<file path="config.mk">
export PLATFORM = ihp-sg13g2
export DESIGN_NAME = word_mem_bridge
export DESIGN_NICKNAME = d
export VERILOG_FILES = /design/src/rtl/word_mem_bridge_pkg.sv /design/src/rtl/word_mem_bridge_assembler.sv /design/src/rtl/word_mem_bridge.sv
export SDC_FILE = /design/constraint.sdc
export NUM_CORES = 1
export LEC_CHECK = 0
export BUFFER_PORTS_ARGS = -buffer_cell sg13g2_buf_2
export CAP_MARGIN = 20
export CORE_MARGIN = 25
export CORE_UTILIZATION = 49
export CTS_BUF_LIST = sg13g2_buf_8 sg13g2_buf_16
export DETAILED_ROUTE_END_ITERATION = 6
export HOLD_SLACK_MARGIN = 0.15
export PLACE_DENSITY = 0.74
export SYNTH_ARGS = -nofsm -noshare
export SYNTH_HDL_FRONTEND = slang
export SYNTH_SLANG_ARGS = --single-unit
</file>
<file path="constraint.sdc">
create_clock -name clk -period 1 [get_ports clk]
set_input_delay 0.05 -clock clk [delete_from_list [all_inputs] [get_ports clk]]
set_output_delay 0.05 -clock clk [all_outputs]
set_load 0.02 [all_outputs]
</file>
<file path="src/rtl/word_mem_bridge_pkg.sv">
// word_mem_bridge shared types.
// State encoding, access sizes and lane helpers.
package word_mem_bridge_pkg;

    typedef enum logic [1:0] {
        IDLE,
        XFER,
        TAIL,
        DONE
    } state_t;

    localparam logic SIZE_BYTE  = 1'b0;
    localparam logic SIZE_WORD  = 1'b1;
    localparam int   WORD_BYTES = 4;

    // Index of the final lane for an access size.
    function automatic logic [1:0] last_idx(input logic size);
        return (size == SIZE_WORD) ? 2'(WORD_BYTES - 1) : 2'd0;
    endfunction

    // Selects byte lane idx of a 32-bit word.
    function automatic logic [7:0] lane_byte(
        input logic [31:0] w,
        input logic [1:0]  idx
    );
        logic [7:0] b;
        unique case (idx)
            2'd0: b = w[7:0];
            2'd1: b = w[15:8];
            2'd2: b = w[23:16];
            default: b = w[31:24];
        endcase
        return b;
    endfunction

endpackage

</file>
<file path="src/rtl/word_mem_bridge_assembler.sv">
// byte_lane_assembler: gathers RAM read bytes into a word.
// Result includes the byte captured this cycle.
module byte_lane_assembler
    import word_mem_bridge_pkg::*;
#(
    parameter int SIGN_EXT_BYTE = 1
) (
    input  logic        clk,
    input  logic        rst,
    input  logic        cap_en,
    input  logic [1:0]  lane,
    input  logic [7:0]  rdata,
    input  logic        size,
    output logic [31:0] result
);

    logic [31:0] asm_q;
    logic [31:0] asm_d;
    logic        ext_bit;

    // Merge the incoming byte into its lane.
    always_comb begin
        asm_d = asm_q;
        if (cap_en) begin
            unique case (lane)
                2'd0: asm_d[7:0]   = rdata;
                2'd1: asm_d[15:8]  = rdata;
                2'd2: asm_d[23:16] = rdata;
                default: asm_d[31:24] = rdata;
            endcase
        end
    end

    // Assembly register.
    always_ff @(posedge clk) begin
        if (rst) begin
            asm_q <= '0;
        end else begin
            asm_q <= asm_d;
        end
    end

    // Pack word loads, extend byte loads.
    always_comb begin
        ext_bit = (SIGN_EXT_BYTE != 0) ? asm_d[7] : 1'b0;
        if (size == SIZE_WORD) begin
            result = asm_d;
        end else begin
            result = {{24{ext_bit}}, asm_d[7:0]};
        end
    end

endmodule

</file>
<file path="src/rtl/word_mem_bridge.sv">
// word_mem_bridge: 32-bit CPU port onto byte-wide RAM.
// Splits each access into 1 or 4 little-endian byte cycles.
module word_mem_bridge
    import word_mem_bridge_pkg::*;
#(
    parameter int ADDR_W        = 10,
    parameter int SIGN_EXT_BYTE = 1
) (
    input  logic              clk,
    input  logic              rst,
    input  logic              cpu_req,
    input  logic              cpu_we,
    input  logic              cpu_size,
    input  logic [31:0]       cpu_addr,
    input  logic [31:0]       cpu_wdata,
    output logic [31:0]       cpu_rdata,
    output logic              cpu_busy,
    output logic              cpu_done,
    output logic [ADDR_W-1:0] ram_addr,
    output logic [7:0]        ram_wdata,
    output logic              ram_we,
    input  logic [7:0]        ram_rdata
);

    state_t            state_q;
    state_t            state_d;
    logic [1:0]        idx_q;
    logic [ADDR_W-1:0] base_q;
    logic              we_q;
    logic              size_q;
    logic [31:0]       wdata_q;
    logic              cap_en;
    logic [1:0]        cap_lane;
    logic [31:0]       asm_result;
    logic              unused_addr_hi;

    assign unused_addr_hi = ^cpu_addr[31:ADDR_W];

    // Request latch, lane index, and load result register.
    always_ff @(posedge clk) begin
        if (rst) begin
            state_q   <= IDLE;
            idx_q     <= 2'd0;
            base_q    <= '0;
            we_q      <= 1'b0;
            size_q    <= SIZE_BYTE;
            wdata_q   <= '0;
            cpu_rdata <= '0;
        end else begin
            state_q <= state_d;
            unique case (state_q)
                IDLE: begin
                    if (cpu_req) begin
                        base_q  <= cpu_addr[ADDR_W-1:0];
                        we_q    <= cpu_we;
                        size_q  <= cpu_size;
                        wdata_q <= cpu_wdata;
                        idx_q   <= 2'd0;
                    end
                end
                XFER: begin
                    if (idx_q != last_idx(size_q)) begin
                        idx_q <= idx_q + 2'd1;
                    end
                end
                TAIL: begin
                    cpu_rdata <= asm_result;
                end
                default: begin
                end
            endcase
        end
    end

    // Next state, RAM drive and CPU handshake.
    always_comb begin
        state_d   = state_q;
        ram_addr  = '0;
        ram_wdata = 8'd0;
        ram_we    = 1'b0;
        cap_en    = 1'b0;
        cap_lane  = idx_q - 2'd1;
        cpu_busy  = 1'b0;
        cpu_done  = 1'b0;
        unique case (state_q)
            IDLE: begin
                if (cpu_req) begin
                    state_d = XFER;
                end
            end
            XFER: begin
                cpu_busy  = 1'b1;
                ram_addr  = base_q + ADDR_W'(idx_q);
                ram_we    = we_q & ~rst;
                ram_wdata = lane_byte(wdata_q, idx_q);
                if (!we_q && idx_q != 2'd0) begin
                    cap_en = 1'b1;
                end
                if (idx_q == last_idx(size_q)) begin
                    state_d = we_q ? DONE : TAIL;
                end
            end
            TAIL: begin
                cpu_busy = 1'b1;
                cap_en   = 1'b1;
                cap_lane = last_idx(size_q);
                state_d  = DONE;
            end
            DONE: begin
                cpu_busy = 1'b1;
                cpu_done = 1'b1;
                state_d  = IDLE;
            end
            default: begin
                state_d = IDLE;
            end
        endcase
    end

    byte_lane_assembler #(
        .SIGN_EXT_BYTE(SIGN_EXT_BYTE)
    ) u_asm (
        .clk   (clk),
        .rst   (rst),
        .cap_en(cap_en),
        .lane  (cap_lane),
        .rdata (ram_rdata),
        .size  (size_q),
        .result(asm_result)
    );

endmodule

</file>
Word level (Yosys, flattened, before mapping)
Cells that the tools add are included.
{"block": "op_classes", "addsub": 3, "n_eq_ne": 12, "muxes": 23, "n_bitwise": 2, "n_reduce_logical": 12}
{"op": "32-bit 2-to-1 mux", "n": 2}
{"op": "8-bit 2-to-1 mux", "n": 5}
{"op": "8-bit case mux with 3 select lines", "n": 1}
{"op": "2-bit 2-to-1 mux", "n": 6}
{"op": "10-bit by 2-bit adder with 10-bit output", "n": 1}
{"op": "10-bit 2-to-1 mux", "n": 1}
{"op": "2-bit equality test (second input constant)", "n": 4}
{"op": "2-bit case mux with 4 select lines", "n": 1}
{"op": "2-bit by 1-bit equality test with 1-bit output (second input constant)", "n": 3}
{"op": "2-bit zero test", "n": 3}
{"op": "2-bit inequality test (second input constant)", "n": 3}
{"op": "3-bit OR reduction", "n": 2}
{"op": "1-bit 2-to-1 mux", "n": 5}
{"op": "2-bit case mux with 2 select lines", "n": 1}
{"op": "2-bit AND reduction", "n": 2}
{"op": "2-bit nonzero test", "n": 2}
{"op": "3-bit AND reduction", "n": 1}
{"op": "2-bit by 1-bit adder with 2-bit output (second input constant)", "n": 1}
{"op": "2-bit equality test", "n": 1}
{"op": "2-bit inequality test", "n": 1}
{"op": "1-bit case mux with 2 select lines", "n": 1}
{"op": "2-bit by 1-bit subtractor with 2-bit output (second input constant)", "n": 1}
{"op": "1-bit AND", "n": 1}
{"op": "1-bit logical AND", "n": 1}
{"op": "other kinds (2)", "n": 2}
{"block": "totals", "reg_bits": 112, "input_bits": 77, "output_inout_bits": 53, "word_cells": 60}

Depth between registers and ports, before layout
Gate-level depths: netlist (run 1).
{"block": "depth", "ltp_word": 7, "mapped_depth": 7, "mapped_depth_nobuf": 4}

Hierarchy
A second synthesis (run 1) with hierarchy kept.
{"block": "hier_totals", "hier_cells": 690, "area_unflattened_um2": 10948.0}
{"module": "word_mem_bridge", "n_inst": 1, "cells_each": 435, "area_each_um2": 7286.5, "seq_area_each_um2": 3919.1}
{"module": "byte_lane_assembler", "n_inst": 1, "cells_each": 255, "area_each_um2": 3661.5, "seq_area_each_um2": 1567.6}

Worst setup path before layout (run 1)
Ideal clock, no wire load.
{"block": "synth_timing", "path_kind": "register to output", "startpoint": "register idx_q[1]", "endpoint": "output ram_addr[9]", "arrival_ps": 942, "required_ps": 950, "setup_slack_ps": 8, "path_stages_with_launch": 6, "n_path_buf": 1, "path_cell_list": "dfrbpq_1 > buf_4 > nor2_1 > or4_1 > or3_1 > a21oi_1"}
{"block": "synth_via", "elab_chain_cells": 2}
{"element": "from (decl)", "line": "word_mem_bridge.sv:27", "text": "logic [1:0] idx_q;"}
{"element": "from (signal assigned)", "line": "word_mem_bridge.sv:63", "text": "idx_q <= idx_q + 2'd1;"}
{"element": "10-bit by 2-bit adder with 10-bit output", "line": "word_mem_bridge.sv:93", "text": "ram_addr = base_q + ADDR_W'(idx_q);"}
{"element": "10-bit 2-to-1 mux", "line": "word_mem_bridge.sv:85", "text": "unique case (state_q)"}
{"element": "to (decl)", "line": "word_mem_bridge.sv:19", "text": "output logic [ADDR_W-1:0] ram_addr,"}
No other way between the ends.

Final worst setup path (run 1)
{"block": "layout_timing", "startpoint": "register idx_q[1]", "endpoint": "output ram_addr[1]"}
Same word-level chain as after synthesis.

==> results.tsv, run 1 <==
metric	value	unit
Die W	189	µm
CTS Buf Count	17	
worst path required time	950	ps
kind of critical path	flop to primary output	
Seq/Total Area, Yosys	53.7	%
H-tree depth reported by CTS	4	
R2R Setup Slk	-170	ps
mean post-synth cell area	16.5	µm²
synth warn	1	
antenna cells	0	
number of top-level pins	130	
Arrival @ worst endpoint	1270	ps
Avg WL per Cell	30.1	µm
max-fanout violation count	1	
share of cells above drive strength 1	33.5	%
First-pass DRT Iterations	4	
total power	11600	µW
Layout Cells excl Fill	942	
worst-path fanout max	8	
reg2reg start	idx_q[0]	
Synth Instances	576	
pre-CTS setup slack	-66.8	ps
cell breakdown of the critical path	buf_8 -> buf_16 -> buf_16 -> xnor2_1 -> xnor2_1 -> nor2_2 -> buf_8	
flop and latch count out of synthesis	104	
Worst Setup SP	idx_q[1]	
Worst-Margin Slew	289	ps
CP peak stage delay	220	ps
# DRC	0	
Setup crit start kind	flop	
CTS tree	built	
post-synthesis cell type count	33	
Clock Sinks	104	
ys flop type	dfrbpq_1	
FF-to-FF End	u_asm.asm_q[3]	
Critical Path End	ram_addr[1]	
pin count of the biggest net entering global routing	17	
Crit path buffers/inverters	4	
I/O Buffers	107	
Slew HR	88.5	%
worst vdd ir	18.7	mV
row count	36	
min Tclk post-route	1320	ps
CP Capture Type	primary output	
DRT iter0 DRCs	442	
Placer Congestion	0.529	
core area	0.0189	mm²
post-synth top area share	53.7	%
max-cap viol count	0	
Clock Path Buffers	2	
via count	5657	
Skew-Pair Late Insertion Delay	300	ps
Layout area overhead	59.6	%
Crit-path slowest cell	dfrbpq_2	
Worst Reg-to-Reg Cells	10	
setup ws final	-319	ps
Die H	189	µm
Die ar.	0.0358	mm²
footprint of the multi-input gates	0.00443	mm²
Hold Fails Final Rpt	0	
delay-heaviest family, CP	buffers and inverters	
Tap Count	0	
failing checks	max-fanout violations, negative setup slack	
worst hold path type	flop to flop	
Final Setup Violations	81	
vias in the first global route	5271	
top cells by area, synth	dfrbpq_1, nand2_1, a21oi_1, nor2_1, mux4_1	
pwr/cell area	769	mW/mm²
grt ovf	0	
Final ANT Viol Nets	0	
Yosys top cell by area	dfrbpq_1	
Clock Pin Slew Worst Setup and Hold Paths	40	ps
placed cell count	820	
P_leak	0.402	µW
logic depth of the worst path, buffers included	7	
Hold WS	290	ps
antenna violations before repair	0	
Total GRT Usage	8.84	%
fmax	758	MHz
Clock Skew	7.91	ps
Register Area	0.00511	mm²
Final Max Tran Viols	0	
period utilization	132	%
drt total wl	28400	µm
first-pass GRT wire length	36400	µm
HPWL after detailed placement	16300	µm
DR vias/cell	6.01	
synthesized area	0.00949	mm²
root buf cell	buf_8	
# nets final	1013	
unrepaired setup endpoints after global routing	true	
status	finished with violations	
# fillers	618	
most frequent cells in the layout	buf_2, nand2_1, tiehi	
Initial Utilization	50.3	%
commonest non-fill, non-tap cell in the layout	buf_2	
-- per-layer routing --
layer | up-vias | global-route usage (%) | routed length (µm)
Metal3 | 324 | 12.8 | 10600
Metal1 | 2654 | - | -
Metal4 | 6 | 0.223 | 2300
Metal5 | - | 0 | 13
Metal2 | 2673 | 23.6 | 15400
-- repair_timing --
item | CTS | global route
hold buffers | 55 | 2
endpoints found under the setup margin | 74 | 84
setup buffers | 28 | 18
endpoints found under the hold margin | 93 | 14
resized for setup | 83 | 143
pin swaps | 33 | 61
-- Yosys cell counts, drive strengths merged, types with 3 or more instances --
master / count
a21oi: 93
a221oi: 7
and2: 12
buf: 53
dfrbpq: 104
inv: 8
mux2: 7
mux4: 8
nand2: 134
nand2b: 5
nand3: 13
nor2: 50
nor2b: 7
nor3: 31
nor4: 4
o21ai: 17
or2: 3
xnor2: 8
-- logic make-up (layout without fill, tap and decap cells) --
kind of cell	after synthesis	in the layout	synth area share, %
AND/OR/NAND/NOR	266	266	22.6
flip-flops	104	104	53.7
XOR/XNOR	8	8	1.22
buffers and inverters	61	324	5.77
multiplexers	15	15	4.55
other	1	104	0.0765
AO/OA/AOI/OAI	121	121	12.1
-- area by class of cell --
type | instances | area share, %
inverters | 8 | 0.371
flip-flops and latches | 104 | 33.7
multi-input cells | 410 | 29.3
repair buffers | 291 | 26.4
clock buffers | 17 | 4.95
clock inverters | 8 | 0.288
tie cells | 104 | 4.98
-- where the power goes --
group          switching [µW]  internal (µW)  total (µW)
combinational             931            851        1780
clock                    1300           2420        3720
sequential                127           6020        6150
total                    2350           9290       11600
-- worst min-delay path by stage --
stage | startpoint | end | slack [ps] | cells after the start
after floorplan | cpu_wdata[0] | wdata_q[0] | 150 | 2
after global placement | cpu_wdata[28] | wdata_q[28] | 220 | 3
after detailed placement | cpu_wdata[25] | wdata_q[25] | 230 | 3
after CTS | cpu_wdata[20] | wdata_q[20] | 280 | 4
after global routing | cpu_wdata[19] | wdata_q[19] | 280 | 4
final | cpu_rdata[10] | cpu_rdata[10] | 290 | 2
-- through the flow --
stage / instance area, µm² / setup TNS, ps / util (%)
after global routing: 15100 / -14460 / 80.2
after global placement: 11500 / -31.2 / 61.1
after detailed placement: 11500 / -1050 / 61.1
final: 15100 / -9300 / 80.2
after CTS: 14100 / -4670 / 74.6
after floorplan: 10200 / 0 / -
-- sequential cells by signal (all words and copies together), names as in the netlist --
name	count
base_q	10
cpu_rdata	32
idx_q	2
size_q	1
state_q	2
u_asm.asm_q	24
wdata_q	32
we_q	1
-- worst reg2reg max path, stage delays in order, from the launching register on --
cell	delay, ps
dfrbpq_2	180
buf_2	80
buf_8	80
buf_16	70
buf_16	80
inv_8	40
buf_8	70
or4_1	70
buf_4	120
nand3_1	110
a21oi_1	130
(Power assumes the default switching activity.)
==> inputs of run 2 (changes only) <==
--- a/config.mk
+++ b/config.mk
@@ -5,14 +5,15 @@
 export SDC_FILE = /design/constraint.sdc
 export NUM_CORES = 1
 export LEC_CHECK = 0
+export ABC_AREA = 1
 export BUFFER_PORTS_ARGS = -buffer_cell sg13g2_buf_2
 export CAP_MARGIN = 20
 export CORE_MARGIN = 25
-export CORE_UTILIZATION = 49
+export CORE_UTILIZATION = 48
 export CTS_BUF_LIST = sg13g2_buf_8 sg13g2_buf_16
 export DETAILED_ROUTE_END_ITERATION = 6
 export HOLD_SLACK_MARGIN = 0.15
-export PLACE_DENSITY = 0.74
+export PLACE_DENSITY = 0.73
 export SYNTH_ARGS = -nofsm -noshare
 export SYNTH_HDL_FRONTEND = slang
 export SYNTH_SLANG_ARGS = --single-unit
==> results.tsv, run 2 <==
metric	value	unit
Crit-path slowest cell	dfrbpq_2	
Layout area overhead	69.7	%
Die ar.	0.0344	mm²
Reg power frac	50.5	%
synthesized area	0.00880	mm²
period utilization	158	%
Arrival @ worst endpoint	1530	ps
Total GRT Usage	10.2	%
status	finished with violations	
commonest non-fill, non-tap cell in the layout	buf_2	
drt total wl	30600	µm
row count	35	
largest family of logic cells by synthesized area	compound AO/OA/AOI/OAI gates	
WL Metal3	11100	µm
CP Capture Type	primary output	
Hold Path Depth	4	
pwr/cell area	832	mW/mm²
mean post-synth cell area	16.6	µm²
Clock Sinks	104	
Register Area	0.00511	mm²
worst hold path type	input port to flop	
max-cap viol count	0	
HPWL after detailed placement	15900	µm
worst path required time	950	ps
sw power	2690	µW
Worst Setup SP	idx_q[1]	
setup ws final	-584	ps
simple-gate share of the synthesized area	9.65	%
via count	5737	
Clock Skew	7.70	ps
most frequent cells in the layout	buf_2, tiehi, dfrbpq_1	
min Tclk post-route	1580	ps
DRT iter0 DRCs	595	
Internal	9730	µW
share of cells above drive strength 1	37.1	%
Placer Congestion	0.540	
antenna cells	0	
number of top-level pins	130	
fmax	631	MHz
synth warn	1	
Clock Path Buffers	2	
failing checks	max-fanout violations, negative setup slack	
reg2reg start	state_q[0]	
max-fanout violation count	1	
pre-CTS setup slack	-297	ps
# DRC	0	
antenna violations before repair	0	
Max Used Layer	Metal5	
Initial Utilization	49.3	%
post-synth top area share	57.9	%
Yosys top cell by area	dfrbpq_1	
Design Area, Final	0.0149	mm²
pin count of the biggest net entering global routing	17	
Clock Pin Slew Worst Setup and Hold Paths	30	ps
Final ANT Viol Nets	0	
Post-synth top cells	dfrbpq_1, a21oi_1, inv_1	
Final Setup Violations	115	
CTS Buf Count	17	
unrepaired setup endpoints after global routing	true	
Skew-Pair Late Insertion Delay	300	ps
multiplexer share of the synthesized area	0	%
Switching Share	21.7	%
Clk pwr share	30.8	%
compound-cell area share of the yosys netlist	24.0	%
cell breakdown of the critical path	nor2_2 -> o21ai_1 -> nand4_1 -> buf_2 -> buf_1 -> nor4_2 -> o21ai_1 -> nor2b_2 -> buf_2	
# nets final	1004	
Placed Area	0.0113	mm²
Hold Crit Start	cpu_wdata[31]	
Worst-Margin Slew	267	ps
XOR/XNOR Fraction of Synth Area	0	%
Worst Reg-to-Reg Cells	9	
ys flop type	dfrbpq_1	
worst-path fanout max	3	
footprint of the multi-input gates	0.00344	mm²
Avg WL per Cell	32.6	µm
grt ovf	0	
Seq/Total Area, Yosys	57.9	%
# fillers	532	
CP peak stage delay	210	ps
Die W	185	µm
core area	0.0178	mm²
Final Max Tran Viols	0	
Tap Count	0	
kind of critical path	flop to primary output	
Metal4 wire len	3110	µm
First-pass DRT Iterations	5	
root buf cell	buf_8	
Comb pwr share	18.7	%
post-synthesis cell type count	26	
DR vias/cell	6.10	
Largest regs	cpu_rdata (32), wdata_q (32), u_asm.asm_q (24)	
H-tree depth reported by CTS	4	
worst vdd ir	10.6	mV
flop and latch count out of synthesis	104	
first-pass GRT wire length	39400	µm
Slew HR	89.3	%
Core Util, Final	83.7	%
vias in the first global route	5444	
Hold Fails Final Rpt	0	
P_leak	0.361	µW
Synth Instances	531	
WL Metal2	16400	µm
I/O Buffers	107	
top cells by area, synth	dfrbpq_1, a21oi_1, o21ai_1, a22oi_1, inv_1	
top-count cell post-synth	dfrbpq_1	
Die H	185	µm
Setup crit start kind	flop	
CTS tree	built	
==> run 2: layout make-up <==
type,count,share of cell area [%]
sequential,104,34.2
inverter,73,3.11
tie,104,5.05
multi-input combinational,314,23.0
clock buffer,17,5.02
timing repair buffer,313,29.1
clock inverter,15,0.547
==> run 2: per-layer routing <==
layer   vias up  global-route usage [%]
Metal1     2590                       -
Metal2     2724                    28.7
Metal3      414                    13.3
Metal4        9                   0.764
Metal5        -                       0
==> run 2: stage by stage <==
step	total power, µW	hold slack, ps	std cells	TNS [ps]
final	12400	291	940	-29450
after global routing	12700	279	940	-34620
after CTS	11900	274	934	-17070
after detailed placement	7590	212	819	-14930
after global placement	7540	209	817	-8770
after floorplan	6960	149	634	-5290
==> run 2: logic make-up after synthesis <==
kind of cell	Yosys count
buf+inv	112
compound gates	212
other cells	1
simple gates	102
flops	104
==> run 2: worst paths after layout <==
check | end | slack (ps)
worst max-delay path | ram_addr[8] | -580
worst min-delay path | wdata_q[31] | 290
worst max register to register | cpu_rdata[14] | -410
worst min register to register | u_asm.asm_q[13] | 320
==> run 2: worst max-delay path, delay by kind of cell, from the launching register on <==
kind                   cells  cell delay (ps)
AO/OA/AOI/OAI              2              270
buffers and inverters      3              340
flip-flops                 1              210
AND/OR/NAND/NOR            4              420
==> run 2: power by group through the flow <==
stage          logic (µW)  clock network (µW)  registers [µW]
6_report             2330                3820            6280
4_1_cts              1900                3750            6250
3_5_place_dp         1300                   0            6290
5_1_grt              2450                3990            6290
2_1_floorplan         666                   0            6300
3_3_place_gp         1260                   0            6280
==> run 2: what timing repair did <==
| action | CTS | global route |
|---|---|---|
| setup endpoints to repair | 121 | 125 |
| gates resized for setup | 173 | 70 |
| endpoints found under the hold margin | 84 | 0 |
| setup buffers | 32 | 16 |
| hold buffers | 54 | 0 |
| pin swaps | 28 | 29 |
==> inputs of run 3 (changes only) <==
--- a/config.mk
+++ b/config.mk
@@ -8,6 +8,7 @@
 export ABC_AREA = 1
 export BUFFER_PORTS_ARGS = -buffer_cell sg13g2_buf_2
 export CAP_MARGIN = 20
+export CORE_ASPECT_RATIO = 1.1
 export CORE_MARGIN = 25
 export CORE_UTILIZATION = 48
 export CTS_BUF_LIST = sg13g2_buf_8 sg13g2_buf_16
==> results.tsv, run 3 (synthesized netlist as in run 2, its figures left out) <==
metric	value	unit
status	finished with violations	
failing checks	max-fanout violations, negative setup slack	
min Tclk post-route	1670	ps
kind of critical path	flop to primary output	
row count	37	
via count	5680	
Clock Pin Slew Worst Setup and Hold Paths	30	ps
period utilization	167	%
# DRC	0	
CP Capture Type	primary output	
sw power	2630	µW
Clock Skew	4.93	ps
Tap Count	0	
DRT iter0 DRCs	520	
Clk pwr share	30.2	%
number of top-level pins	130	
# nets final	1010	
Final Setup Violations	125	
Setup crit start kind	flop	
Final Max Tran Viols	0	
max-cap viol count	0	
WL Metal3	10400	µm
Slew HR	89.8	%
Clock Path Buffers	2	
antenna cells	0	
Metal4 wire len	2560	µm
grt ovf	0	
pin count of the biggest net entering global routing	17	
pwr/cell area	819	mW/mm²
footprint of the multi-input gates	0.00345	mm²
drt total wl	29300	µm
Clock Sinks	104	
Skew-Pair Late Insertion Delay	300	ps
first-pass GRT wire length	34500	µm
H-tree depth reported by CTS	4	
I/O Buffers	107	
placed cell count	819	
Initial Utilization	48.9	%
worst vdd ir	20.2	mV
WL Metal2	16200	µm
fmax	600	MHz
share of cells above drive strength 1	38.7	%
max-fanout violation count	1	
P_leak	0.366	µW
Avg WL per Cell	30.9	µm
Die H	192	µm
DR vias/cell	6.00	
commonest non-fill, non-tap cell in the layout	buf_2	
core area	0.0180	mm²
root buf cell	buf_8	
setup ws final	-667	ps
pre-CTS setup slack	-241	ps
# fillers	507	
worst hold path type	input port to flop	
Internal	9800	µW
CTS Buf Count	17	
Layout Cells excl Fill	946	
worst path required time	950	ps
Hold Fails Final Rpt	0	
Worst-Margin Slew	256	ps
Comb pwr share	19.3	%
CTS tree	built	
Placer Congestion	0.519	
Max Used Layer	Metal5	
Arrival @ worst endpoint	1620	ps
Layout area overhead	72.3	%
Reg power frac	50.5	%
unrepaired setup endpoints after global routing	true	
Register Area	0.00511	mm²
Die ar.	0.0344	mm²
Switching Share	21.2	%
First-pass DRT Iterations	5	
Die W	179	µm
Largest regs	cpu_rdata (32), wdata_q (32), u_asm.asm_q (24)	
Total GRT Usage	8.88	%
most frequent cells in the layout	buf_2, tiehi, dfrbpq_1	
vias in the first global route	5136	
HPWL after detailed placement	15700	µm
antenna violations before repair	0	
worst-path fanout max	3	
Final ANT Viol Nets	0	
[run 3: changes by cell type in the layout (fill, tap and decap cells not counted), sizes merged]
cell | before | now
buf | 276 | 282
[run 3: layout make-up]
class	count	share of cell area (%)
clock buffers	17	4.94
clock inverters	15	0.538
inverters	73	3.11
multi-input cells	314	22.8
flip-flops and latches	104	33.7
tie cells	104	4.98
repair buffers	319	30.0
[run 3: power by group through the flow]
stage / sequential, µW / clock [µW] / combinational, µW
after floorplan: 6300 / 0 / 666
after global placement: 6280 / 0 / 1250
after detailed placement: 6290 / 0 / 1280
after CTS: 6240 / 3750 / 1620
after global routing: 6290 / 3920 / 2530
final: 6270 / 3760 / 2400
[run 3: timing repair]
action	CTS	global route
gates cloned	0	0
endpoints found under the hold margin	84	0
hold buffers	54	0
setup buffers	21	26
pin swaps	15	40
resized for setup	81	176
setup endpoints to repair	116	122
[run 3: worst max-delay path, cell delays in order (launching register included)]
cell	delay, ps
dfrbpq_2	200
nand2_2	60
o21ai_1	170
nand4_1	170
buf_2	130
nor3_2	120
nand3_1	180
buf_1	120
nor2b_2	90
buf_8	80
[run 3: routing by layer]
layer,vias to the layer above,GRT usage [%]
Metal1,2598,-
Metal3,362,12.4
Metal5,-,0
Metal2,2718,23.5
Metal4,2,0.907
[run 3: worst paths after layout]
check                 start              to  slack [ps]  cells past startpoint
min           cpu_wdata[14]     wdata_q[14]         290                      4
max                idx_q[0]     ram_addr[8]        -670                      9
min reg2reg  u_asm.asm_q[3]  u_asm.asm_q[3]         320                      2
max reg2reg        idx_q[1]   cpu_rdata[28]        -420                     13
[run 3: through the flow]
stage / TNS, ps / util, % / hold slack, ps / total power [µW] / cell area, µm²
after floorplan: -5290 / - / 149 / 6960 / 9650
after global placement: -8560 / 63.0 / 216 / 7530 / 11300
after detailed placement: -11970 / 63.0 / 217 / 7570 / 11300
after CTS: -15590 / 75.9 / 277 / 11600 / 13700
after global routing: -39040 / 84.3 / 280 / 12700 / 15200
final: -31220 / 84.3 / 294 / 12400 / 15200
